$ cat src/rtl/spi_ram_responder.sv
// spi_ram_responder: SPI mode-0 serial RAM target. Decodes READ (0x03) and
// WRITE (0x02) with a multi-byte address and serves burst accesses from an
// internal byte array. All SPI pins are oversampled in the clk domain.
module spi_ram_responder #(
    parameter int DEPTH      = 256,
    parameter int ADDR_BYTES = 3
) (
    input  logic clk,
    input  logic rst_n,
    input  logic sclk,
    input  logic cs_n,
    input  logic mosi,
    output logic miso,
    output logic busy,
    output logic cmd_err
);
    localparam int AW  = $clog2(DEPTH);
    localparam int BCW = (ADDR_BYTES > 1) ? $clog2(ADDR_BYTES) : 1;
    localparam logic [BCW-1:0] LAST_ADDR_BYTE = BCW'(ADDR_BYTES - 1);
    localparam logic [7:0] CMD_READ  = 8'h03;
    localparam logic [7:0] CMD_WRITE = 8'h02;
    // Synchronizer reset values for {mosi, cs_n, sclk}: cs_n idles high so a
    // released reset does not look like a chip-select assertion.
    localparam logic [2:0] SYNC_RESET = 3'b010;

    typedef enum logic [2:0] {
        IDLE   = 3'd0,
        CMD    = 3'd1,
        ADDR   = 3'd2,
        WRITE  = 3'd3,
        READ   = 3'd4,
        IGNORE = 3'd5
    } state_t;

    logic [2:0]     pins;
    logic [2:0]     meta;
    logic [2:0]     sync;
    logic           sclk_prev;
    logic           sclk_sync;
    logic           cs_sync;
    logic           mosi_sync;
    logic           sclk_rise;
    logic           sclk_fall;

    state_t         state;
    logic [2:0]     bit_cnt;
    logic [BCW-1:0] byte_cnt;
    logic [7:0]     shift_in;
    logic [7:0]     rx_byte;
    logic [AW-1:0]  addr;
    logic [7:0]     tx;
    logic           is_read;
    logic           fetch_req;
    logic           fetch_load;
    logic           wr_en;
    logic [AW-1:0]  wr_addr;
    logic [7:0]     wr_data;
    logic [7:0]     rd_data;
    logic [7:0]     mem [DEPTH];

    assign pins      = {mosi, cs_n, sclk};
    assign sclk_sync = sync[0];
    assign cs_sync   = sync[1];
    assign mosi_sync = sync[2];
    assign sclk_rise = sclk_sync & ~sclk_prev;
    assign sclk_fall = ~sclk_sync & sclk_prev;
    // Byte completed by the bit arriving on this rise
    assign rx_byte   = {shift_in[6:0], mosi_sync};

    // Two-flop synchronizers for the SPI pins plus sclk history for edge detect
    always_ff @(posedge clk or negedge rst_n) begin
        if (!rst_n) begin
            meta      <= SYNC_RESET;
            sync      <= SYNC_RESET;
            sclk_prev <= 1'b0;
        end else begin
            meta      <= pins;
            sync      <= meta;
            sclk_prev <= sclk_sync;
        end
    end

    // Byte storage: registered read of the current address, committed writes
    always_ff @(posedge clk) begin
        if (wr_en) begin
            mem[wr_addr] <= wr_data;
        end
        rd_data <= mem[addr];
    end

    // Protocol FSM with registered outputs. A read fetch is a two-cycle
    // pipeline: fetch_req lets rd_data settle on the final address, then
    // fetch_load moves it into the tx shifter and advances the address.
    always_ff @(posedge clk or negedge rst_n) begin
        if (!rst_n) begin
            state      <= IDLE;
            bit_cnt    <= '0;
            byte_cnt   <= '0;
            shift_in   <= '0;
            addr       <= '0;
            tx         <= '0;
            is_read    <= 1'b0;
            fetch_req  <= 1'b0;
            fetch_load <= 1'b0;
            wr_en      <= 1'b0;
            wr_addr    <= '0;
            wr_data    <= '0;
            miso       <= 1'b0;
            busy       <= 1'b0;
            cmd_err    <= 1'b0;
        end else begin
            wr_en      <= 1'b0;
            fetch_req  <= 1'b0;
            fetch_load <= fetch_req;
            if (fetch_load) begin
                tx   <= rd_data;
                addr <= addr + 1'b1;
            end

            if (state != IDLE && cs_sync) begin
                // Deselect aborts everything; an unfinished write byte is dropped
                state      <= IDLE;
                busy       <= 1'b0;
                miso       <= 1'b0;
                bit_cnt    <= '0;
                byte_cnt   <= '0;
                fetch_load <= 1'b0;
            end else begin
                case (state)
                    IDLE: begin
                        miso <= 1'b0;
                        if (!cs_sync) begin
                            state    <= CMD;
                            busy     <= 1'b1;
                            bit_cnt  <= '0;
                            byte_cnt <= '0;
                        end
                    end

                    CMD: begin
                        if (sclk_rise) begin
                            shift_in <= rx_byte;
                            bit_cnt  <= bit_cnt + 1'b1;
                            if (bit_cnt == 3'd7) begin
                                if (rx_byte == CMD_READ) begin
                                    is_read <= 1'b1;
                                    cmd_err <= 1'b0;
                                    state   <= ADDR;
                                end else if (rx_byte == CMD_WRITE) begin
                                    is_read <= 1'b0;
                                    cmd_err <= 1'b0;
                                    state   <= ADDR;
                                end else begin
                                    cmd_err <= 1'b1;
                                    state   <= IGNORE;
                                end
                            end
                        end
                    end

                    ADDR: begin
                        // Shifting every address bit through an AW-bit register
                        // leaves exactly the low AW bits; upper bits fall off.
                        if (sclk_rise) begin
                            addr    <= {addr[AW-2:0], mosi_sync};
                            bit_cnt <= bit_cnt + 1'b1;
                            if (bit_cnt == 3'd7) begin
                                byte_cnt <= byte_cnt + 1'b1;
                                if (byte_cnt == LAST_ADDR_BYTE) begin
                                    byte_cnt <= '0;
                                    if (is_read) begin
                                        fetch_req <= 1'b1;
                                        state     <= READ;
                                    end else begin
                                        state <= WRITE;
                                    end
                                end
                            end
                        end
                    end

                    WRITE: begin
                        if (sclk_rise) begin
                            shift_in <= rx_byte;
                            bit_cnt  <= bit_cnt + 1'b1;
                            if (bit_cnt == 3'd7) begin
                                wr_en   <= 1'b1;
                                wr_addr <= addr;
                                wr_data <= rx_byte;
                                addr    <= addr + 1'b1;
                            end
                        end
                    end

                    READ: begin
                        // Address already points at the next byte after each load
                        if (sclk_fall) begin
                            miso    <= tx[7];
                            tx      <= {tx[6:0], 1'b0};
                            bit_cnt <= bit_cnt + 1'b1;
                            if (bit_cnt == 3'd7) begin
                                fetch_req <= 1'b1;
                            end
                        end
                    end

                    IGNORE: begin
                        miso <= 1'b0;
                    end

                    default: begin
                        state <= IDLE;
                        busy  <= 1'b0;
                        miso  <= 1'b0;
                    end
                endcase
            end
        end
    end
endmodule
$ cat config.mk
export PLATFORM = ihp-sg13g2
export DESIGN_NAME = spi_ram_responder
export DESIGN_NICKNAME = d
export VERILOG_FILES = /design/src/rtl/spi_ram_responder.sv
export SDC_FILE = /design/constraint.sdc
export NUM_CORES = 2
export LEC_CHECK = 0
export CAP_MARGIN = 10
export CORE_UTILIZATION = 50
export DETAILED_ROUTE_END_ITERATION = 10
export DONT_BUFFER_PORTS = 1
export GPL_TIMING_DRIVEN = 0
export PLACE_DENSITY_LB_ADDON = 0.08
export SYNTH_ARGS = -nofsm -noshare
export SYNTH_HDL_FRONTEND = slang
export SYNTH_SLANG_ARGS = --single-unit
export TNS_END_PERCENT = 100
$ cat constraint.sdc
create_clock -name clk -period 2.3 [get_ports clk]
set_clock_uncertainty 0.15 [all_clocks]
set_input_delay 0.46 -clock clk [delete_from_list [all_inputs] [get_ports clk]]
set_output_delay 0.46 -clock clk [all_outputs]
set_load 0.02 [all_outputs]
$ cat ihp-sg13g2_excerpts/config.mk
# Excerpt of ihp-sg13g2/config.mk
# The design's config.mk overrides what is set with ?=.
export DONT_USE_CELLS += \
sg13g2_lgcp_1 \
sg13g2_sighold \
sg13g2_slgcp_1 \
sg13g2_dfrbp_2
export IO_PLACER_V ?= Metal2
export IO_PLACER_H ?= Metal3
export CORE_MARGIN ?= 17.5
export PLACE_DENSITY ?= 0.65
export MIN_ROUTING_LAYER    ?= Metal2
export MAX_ROUTING_LAYER    ?= Metal5
$ cat ihp-sg13g2_excerpts/tech.lef
# Excerpt of ihp-sg13g2/lef/sg13g2_tech.lef
LAYER Metal2
  TYPE ROUTING ;
  DIRECTION VERTICAL ;
  PITCH 0.48 ;
  WIDTH 0.20 ;
END Metal2
LAYER Metal3
  TYPE ROUTING ;
  DIRECTION HORIZONTAL ;
  PITCH 0.42 ;
  WIDTH 0.20 ;
END Metal3
LAYER Metal4
  TYPE ROUTING ;
  DIRECTION VERTICAL ;
  PITCH 0.48 ;
  WIDTH 0.20 ;
END Metal4
LAYER Metal5
  TYPE ROUTING ;
  DIRECTION HORIZONTAL ;
  PITCH 0.42 ;
  WIDTH 0.20 ;
END Metal5
# Excerpt of ihp-sg13g2/lef/sg13g2_stdcell.lef
SITE CoreSite
  CLASS CORE ;
  SIZE 0.48 BY 3.78 ;
END CoreSite
$ cat ihp-sg13g2_excerpts/setRC.tcl
# Excerpt of ihp-sg13g2/setRC.tcl
# kohm/um and pF/um, for estimates until the routed wires are extracted.
set_layer_rc -layer Metal2 -resistance 2.53519E-03 -capacitance 1.69121E-04
set_layer_rc -layer Metal3 -resistance 1.54329E-03 -capacitance 1.82832E-04
set_layer_rc -layer Metal4 -resistance 6.31424E-04 -capacitance 1.66454E-04
set_layer_rc -layer Metal5 -resistance 6.84051E-04 -capacitance 8.57431E-05
set_wire_rc -signal -resistance 2.07259E-03 -capacitance 1.73072E-04
set_wire_rc -clock -resistance 2.48603E-03 -capacitance 1.44812E-04
$ cat ihp-sg13g2_excerpts/cells.lib
/* Excerpt of the cell library that the flow read, with its values unchanged. It holds, for a
   selection of cell families, the type with the most total area after synthesis. Some cells of the
   worst setup path after synthesis are included. Delay tables are given for some arcs of that path,
   cut to the rows and columns near its slews and loads. Of an arc's conditions, only those that set
   its delay on the path are kept. Everything else is left out. */
/* ihp-sg13g2/lib/sg13g2_stdcell_typ_1p20V_25C.lib */
library (sg13g2_stdcell_typ_1p20V_25C) {
  delay_model : table_lookup;
  capacitive_load_unit (1,pf);
  leakage_power_unit : "1pW";
  time_unit : "1ns";
  voltage_unit : "1V";
  input_threshold_pct_fall : 50;
  input_threshold_pct_rise : 50;
  nom_temperature : 25;
  nom_voltage : 1.2;
  output_threshold_pct_fall : 50;
  output_threshold_pct_rise : 50;
  slew_lower_threshold_pct_fall : 20;
  slew_lower_threshold_pct_rise : 20;
  slew_upper_threshold_pct_fall : 80;
  slew_upper_threshold_pct_rise : 80;
  operating_conditions (sg13g2_stdcell_typ_1p20V_25C) {
    process : 1;
    temperature : 25;
    voltage : 1.2;
  }
  lu_table_template (TIMING_DELAY_7x7ds1) {
    variable_1 : input_net_transition;
    variable_2 : total_output_net_capacitance;
  }
  cell (sg13g2_buf_4) {
    area : 14.5152;
    cell_leakage_power : 337.354;
    pin (X) {
      direction : "output";
      function : "A";
      max_capacitance : 1.2;
    }
    pin (A) {
      direction : "input";
      capacitance : 0.00370215;
      rise_capacitance : 0.0038592;
      fall_capacitance : 0.00354511;
    }
  }
  cell (sg13g2_buf_8) {
    area : 23.5872;
    pin (X) {
      direction : "output";
      function : "A";
      max_capacitance : 2.4;
      timing () {
        related_pin : "A";
        timing_sense : positive_unate;
        timing_type : combinational;
        cell_rise (TIMING_DELAY_7x7ds1) {
          index_1 ("0.0186, 0.0966");
          index_2 ("0.001, 0.1872, 0.312");
          values ( \
            "0.0558704, 0.128711, 0.172578", \
            "0.0936785, 0.167695, 0.211413" \
          );
        }
      }
    }
    pin (A) {
      direction : "input";
      capacitance : 0.00856578;
      rise_capacitance : 0.00870885;
      fall_capacitance : 0.00842272;
    }
  }
  cell (sg13g2_dfrbpq_1) {
    area : 48.9888;
    cell_leakage_power : 510.516;
    pin (Q) {
      direction : "output";
      function : "IQ";
      max_capacitance : 0.3;
      timing () {
        related_pin : "CLK";
        timing_sense : non_unate;
        timing_type : rising_edge;
        cell_rise (TIMING_DELAY_7x7ds1) {
          index_1 ("0.0186, 0.0966, 0.174");
          index_2 ("0.001, 0.0234");
          values ( \
            "0.156312, 0.221556", \
            "0.193883, 0.259702", \
            "0.219552, 0.28525" \
          );
        }
      }
    }
    pin (CLK) {
      direction : "input";
      capacitance : 0.00276968;
      rise_capacitance : 0.00296935;
      fall_capacitance : 0.00253673;
    }
    pin (D) {
      direction : "input";
      capacitance : 0.00141962;
      rise_capacitance : 0.00140953;
      fall_capacitance : 0.00142972;
    }
    pin (RESET_B) {
      direction : "input";
      capacitance : 0.00508666;
      rise_capacitance : 0.00509659;
      fall_capacitance : 0.00507838;
    }
    ff (IQ,IQN) {
      clear : "RESET_B'";
      clocked_on : "CLK";
      next_state : "D";
    }
  }
  cell (sg13g2_mux2_1) {
    area : 18.144;
    cell_leakage_power : 246.339;
    pin (X) {
      direction : "output";
      function : "(!S*A0)+(S*A1)";
      max_capacitance : 0.3;
    }
    pin (A0) {
      direction : "input";
      capacitance : 0.00278055;
      rise_capacitance : 0.00282301;
      fall_capacitance : 0.00273808;
    }
    pin (A1) {
      direction : "input";
      capacitance : 0.00288461;
      rise_capacitance : 0.0029269;
      fall_capacitance : 0.00284232;
    }
    pin (S) {
      direction : "input";
      capacitance : 0.00505031;
      rise_capacitance : 0.00509659;
      fall_capacitance : 0.00500403;
    }
  }
  cell (sg13g2_mux4_1) {
    area : 38.1024;
    pin (X) {
      direction : "output";
      function : "(A0*(!S0*!S1))+(A1*(S0*!S1))+(A2*(!S0*S1))+(A3*(S0*S1))";
      max_capacitance : 0.3;
      timing () {
        related_pin : "A2";
        timing_sense : positive_unate;
        timing_type : combinational;
        cell_fall (TIMING_DELAY_7x7ds1) {
          index_1 ("0.0186, 0.0966");
          index_2 ("0.001, 0.0234");
          values ( \
            "0.169884, 0.250933", \
            "0.201829, 0.282889" \
          );
        }
      }
      timing () {
        related_pin : "S0";
        timing_sense : negative_unate;
        timing_type : combinational;
        when : "(A2 * !A3 * S1)";
        cell_fall (TIMING_DELAY_7x7ds1) {
          index_1 ("0.0186, 0.0966");
          index_2 ("0.001, 0.0234");
          values ( \
            "0.194835, 0.275779", \
            "0.234428, 0.315231" \
          );
        }
      }
    }
    pin (A0) {
      direction : "input";
      capacitance : 0.0027824;
      rise_capacitance : 0.00282588;
      fall_capacitance : 0.00273892;
    }
    pin (A1) {
      direction : "input";
      capacitance : 0.00275974;
      rise_capacitance : 0.00280055;
      fall_capacitance : 0.00271894;
    }
    pin (A2) {
      direction : "input";
      capacitance : 0.00278105;
      rise_capacitance : 0.0028228;
      fall_capacitance : 0.0027393;
    }
    pin (A3) {
      direction : "input";
      capacitance : 0.00284281;
      rise_capacitance : 0.00288339;
      fall_capacitance : 0.00280222;
    }
    pin (S0) {
      direction : "input";
      capacitance : 0.00824878;
      rise_capacitance : 0.00983066;
      fall_capacitance : 0.0066669;
    }
    pin (S1) {
      direction : "input";
      capacitance : 0.00501805;
      rise_capacitance : 0.0050733;
      fall_capacitance : 0.0049628;
    }
  }
  cell (sg13g2_nor2_1) {
    area : 7.2576;
    cell_leakage_power : 82.9235;
    pin (Y) {
      direction : "output";
      function : "!(A+B)";
      max_capacitance : 0.3;
    }
    pin (A) {
      direction : "input";
      capacitance : 0.00304068;
      rise_capacitance : 0.00301218;
      fall_capacitance : 0.00306918;
    }
    pin (B) {
      direction : "input";
      capacitance : 0.00291906;
      rise_capacitance : 0.00299277;
      fall_capacitance : 0.00284534;
    }
  }
  cell (sg13g2_nor2b_1) {
    area : 9.072;
    pin (Y) {
      direction : "output";
      function : "!(A+!B_N)";
      max_capacitance : 0.3;
      timing () {
        related_pin : "B_N";
        timing_sense : positive_unate;
        timing_type : combinational;
        cell_fall (TIMING_DELAY_7x7ds1) {
          index_1 ("0.0186, 0.0966");
          index_2 ("0.001, 0.0234");
          values ( \
            "0.0589287, 0.112919", \
            "0.0923238, 0.147495" \
          );
        }
      }
    }
    pin (A) {
      direction : "input";
      capacitance : 0.00292348;
      rise_capacitance : 0.00299738;
      fall_capacitance : 0.00284958;
    }
    pin (B_N) {
      direction : "input";
      capacitance : 0.00226593;
      rise_capacitance : 0.00229613;
      fall_capacitance : 0.00223574;
    }
  }
}
* Use of the excerpt's cells after synthesis *
cells by type
  library cell                   count  area (µm²)
  dfrbpq_1                       2,117  103,709.3
  mux2_1                         2,148  38,973.3
  mux4_1                         496    18,898.8
  buf_4                          326    4,732.0
  buf_8                          128    3,019.2
  nor2_1                         303    2,199.1
  nor2b_1                        44     399.2
  types not in the excerpt (35)  1,268  12,477.5
  all cells                      6,830  184,408.2

* Worst setup path after synthesis, arc by arc *
OpenSTA, ideal clock, no wires.

launch
  path type = reg-to-reg
  launch clock arrival = 0.0000 ns

arc by arc
  library cell  pins      transitions   slew at the input (ns)  fanout  load capacitance (pF)  arc delay (ns)  output arrival (ns)
  dfrbpq_1      CLK -> Q  rise -> rise  0.0000                  1       0.0173                 0.1948          0.1948
  buf_16        A -> X    rise -> rise  0.0798                  6       0.0781                 0.1010          0.2958
  buf_16        A -> X    rise -> rise  0.0357                  7       0.1214                 0.0881          0.3840
  buf_16        A -> X    rise -> rise  0.0444                  9       0.0804                 0.0842          0.4682
  buf_8         A -> X    rise -> rise  0.0348                  10      0.0862                 0.0971          0.5653
  mux4_1        S0 -> X   rise -> fall  0.0561                  1       0.0027                 0.2201          0.7855
  mux4_1        A2 -> X   fall -> fall  0.0377                  1       0.0022                 0.1822          0.9677
  nor2b_1       B_N -> Y  fall -> fall  0.0362                  1       0.0030                 0.0712          1.0389
  nor4_1        C -> Y    fall -> rise  0.0241                  1       0.0057                 0.1556          1.1944
  nor4_2        D -> Y    rise -> fall  0.1590                  1       0.0014                 0.0581          1.2526

end of the path
  arrival time = 1.2526 ns
  data required time = 2.0228 ns
  path slack = 0.7702 ns

==> impl_metrics.env <==
export IMPL_status="complete, but fails checks"
export IMPL_violations="max-fanout violations, negative setup slack"
export IMPL_io_pins=8
export IMPL_first_pass_iters=6
export IMPL_swShare_pct=20.8
export IMPL_place_port_buffers=0
export IMPL_antenna_found_initial=24
export IMPL_synth_area_leader_cell="dfrbpq_1"
export IMPL_tap_cells=0
export IMPL_finalHoldViolCount=0
export IMPL_synthDistinctLibCells=42
export IMPL_drv_slew=0
export IMPL_crit_required_ps=2470
export IMPL_worstSetupPathType="reg -> reg"
export IMPL_synth_area_leaders="dfrbpq_1 56%, mux2_1 21%, mux4_1 10%"
export IMPL_synth_area_um2=184000
export IMPL_dp_hpwl_um=494000
export IMPL_power_density_nw_per_um2=475
export IMPL_cp_max_fo=8
export IMPL_design_area_um2=228000
export IMPL_gp_congestion=0.580
export IMPL_tightest_slew_ps=923
export IMPL_hold_path_class="reg -> reg"
export IMPL_critPathArrivalTime_ps=2910
export IMPL_fmax_ghz=0.365
export IMPL_drc=0
export IMPL_rrSetupSlack_ps=-440
export IMPL_cts_htree_levels=6
export IMPL_drv_fanout=3
export IMPL_die_area_um2=413000
export IMPL_grt_use_total_pct=19.5
export IMPL_wl_metal3_um=298000
export IMPL_p_leak_nw=10600
export IMPL_grt_first_pass_wirelength_um=815000
export IMPL_drive_gt1_share_pct=13.2
export IMPL_synth_area_per_cell_um2=27.0
export IMPL_rsz0062_at_grt="true"
export IMPL_max_slew_margin_pct=63.2
export IMPL_synth_top_area_share_pct=56.2
export IMPL_die_w_um=642
export IMPL_vias_per_cell=7.04
export IMPL_drt_total_wl_um=645000
export IMPL_pwr_share_clk_pct=33.1
export IMPL_clock_path_buffers=4
export IMPL_syn_inst=6830
export IMPL_ys_seq_elements=2117
export IMPL_core_um2=367000
export IMPL_dpl_cell_area_um2=203000
export IMPL_min_period_ps=2740
export IMPL_multiInputGateArea_um2=69000
export IMPL_grt_overflow_total=0
export IMPL_floorplan_initialDensity_pct=50.3
export IMPL_top_layer="Metal5"
export IMPL_grt_pass1_vias=68105
export IMPL_n_fill_cell=16506
export IMPL_detail_route_antenna_nets=0
export IMPL_cts_buffers=346
export IMPL_grt_max_degree=25
export IMPL_regArea_um2=104000
export IMPL_chipHeight_um=642
export IMPL_dp_slack_ps=-3360
export IMPL_wl_metal4_um=70500
export IMPL_clkSinkCount=2117
export IMPL_wl_per_cell_um=64.9
export IMPL_end_kind="flip-flop"
export IMPL_p_comb_share_pct=20.7
export IMPL_drv_cap=0
export IMPL_power_switching_mw=22.6
export IMPL_cts_root_buffer="buf_16"
export IMPL_pwr_share_seq_pct=46.2
export IMPL_cp_start_kind="flip-flop"
export IMPL_min_period_over_period_pct=119
export IMPL_finalSetupViolCount=8
export IMPL_layout_area_overhead_vs_synth_pct=23.7
export IMPL_num_rows=160
export IMPL_path_clk_slew_ps=30
export IMPL_via_count=69927
export IMPL_drt_iter0_drc=7459
export IMPL_p_int_mw=85.8
export IMPL_synth_warnings=1
export IMPL_wl_metal2_um=267000
export IMPL_ir_drop_mv=11.6
export IMPL_finalPower_mw=108
export IMPL_clock_latency_ps=490
export IMPL_nets=9905
export IMPL_ys_seq_area_share_pct=56.2
export IMPL_finalWorstSetupSlack_ps=-438
export IMPL_cts_tree="done"
## final cells by class
| type | count | area share [%] |
|---|---|---|
| antenna | 11 | 0.0262 |
| buffer | 844 | 5.80 |
| clock buffer | 374 | 7.43 |
| inverter | 14 | 0.0382 |
| multi-input combinational | 3851 | 30.2 |
| sequential | 2117 | 45.5 |
| tie | 2056 | 6.54 |
| timing repair buffer | 670 | 4.45 |
## synth_stat cells
master	count
or2_1	33
inv_2	3
nor3_2	3
nor2_1	303
nand2_1	144
buf_8	128
or4_1	3
mux4_1	496
nand2b_1	108
o21ai_1	170
or2_2	1
and2_1	20
buf_4	326
buf_16	29
tiehi	1
mux2_1	2148
buf_2	87
nor2b_1	44
buf_1	277
a221oi_1	42
and3_1	6
nand3b_1	4
a22oi_1	99
and4_1	1
nor2_2	5
dfrbpq_1	2117
xor2_1	1
nand2b_2	1
nand4_1	16
xnor2_1	3
nor2b_2	4
nand2_2	14
nand3_1	52
inv_4	1
inv_1	10
a21o_1	15
nor3_1	31
nor4_1	19
nor4_2	2
a21oi_1	57
or3_1	5
and3_2	1
## stage by stage
stage          utilization (%)  cells  setup TNS [ps]  hold slack, ps
6_report                  62.2   9937           -2450            44.4
5_1_grt                   62.2   9931           -2650            48.4
3_5_place_dp              55.3   9350         -103080            35.4
3_3_place_gp              54.3   8885           -3850            40.7
2_1_floorplan                -   8885               0            33.6
4_1_cts                   61.7   9851           -2080            48.2
## flip-flops by register name, indices dropped and copies added (netlist names), 2 cells and up
signal	cells
wr_addr	8
wr_data	8
tx	8
addr	8
shift_in	7
mem	2048
rd_data	8
sync	3
meta	3
state	3
byte_cnt	2
bit_cnt	3
## per-layer routing
metal / vias up / global-route usage, %
Metal5: - / 0.705
Metal4: 472 / 5.06
Metal3: 4001 / 33.0
Metal2: 34283 / 40.2
Metal1: 31171 / -
## cells in the final DEF, fill, tap and decap left out, types with 6 or more instances in the layout
cell type / count
nand2_1: 138
mux4_1: 496
buf_2: 154
buf_8: 165
buf_1: 644
a21o_1: 15
buf_16: 549
nor3_2: 9
a21oi_2: 11
inv_1: 10
nor2_1: 296
a21oi_1: 46
nand4_1: 16
a221oi_1: 42
or2_1: 33
nand3_1: 52
nand2_2: 20
nor2_2: 12
mux2_1: 2147
nor2b_1: 43
dfrbpq_1: 2114
nor4_1: 11
buf_4: 369
nor4_2: 10
a22oi_1: 99
dlygate4sd3_1: 7
nor3_1: 25
antennanp: 11
and2_1: 20
and3_1: 6
tiehi: 2056
o21ai_1: 170
nand2b_1: 108
## critical path, cell delays in order (launching register included)
cell and delay, ps:
dfrbpq_1 170, buf_4 80, inv_1 200, buf_8 150, buf_2 290, buf_2 280
buf_4 260, nand3_1 140, nor3_1 160, a22oi_1 230, o21ai_1 270, a221oi_1 180
## power groups by stage
stage                     registers (mW)  logic, mW  clock network [mW]
after global placement              50.5       17.3                   0
after CTS                           50.1       21.6                35.4
after floorplan                     50.5       11.2                   0
after detailed placement            50.5       19.6                   0
final                               50.1       22.5                35.8
after global routing                50.0       22.8                36.8
## timing repair
| action | in CTS | in global routing |
|---|---|---|
| endpoints found under the hold margin | 24 | 0 |
| hold buffers | 7 | 0 |
| gates cloned | 0 | 0 |
| resized for setup | 595 | 95 |
| setup buffers | 134 | 73 |
| endpoints found under the setup margin | 532 | 185 |
| pin swaps | 85 | 71 |
## cell families (layout without fill, tap and decap cells)
| group | Yosys count | count (layout) | synth area share (%) |
|---|---|---|---|
| muxes | 2644 | 2644 | 31.4 |
| DFF | 2117 | 2117 | 56.2 |
| buffers and inverters | 861 | 1902 | 6.48 |
| and+or+nand+nor | 820 | 820 | 3.73 |
| AOI/OAI and AO/OA | 383 | 383 | 2.13 |
| xor gates and xnor gates | 4 | 4 | 0.0315 |
| other | 1 | 2067 | 0.00394 |
## worst paths after layout
check,cells after the start,from,to
worst max-delay path,11,addr[4],rd_data[4]
worst min-delay path,0,meta[0],sync[0]
worst max register to register,11,addr[4],rd_data[4]
worst min register to register,0,meta[0],sync[0]
max in group asynchronous,3,rst_n,tx[0]
min in group asynchronous,2,rst_n,state[2]
(Power assumes the default switching activity.)
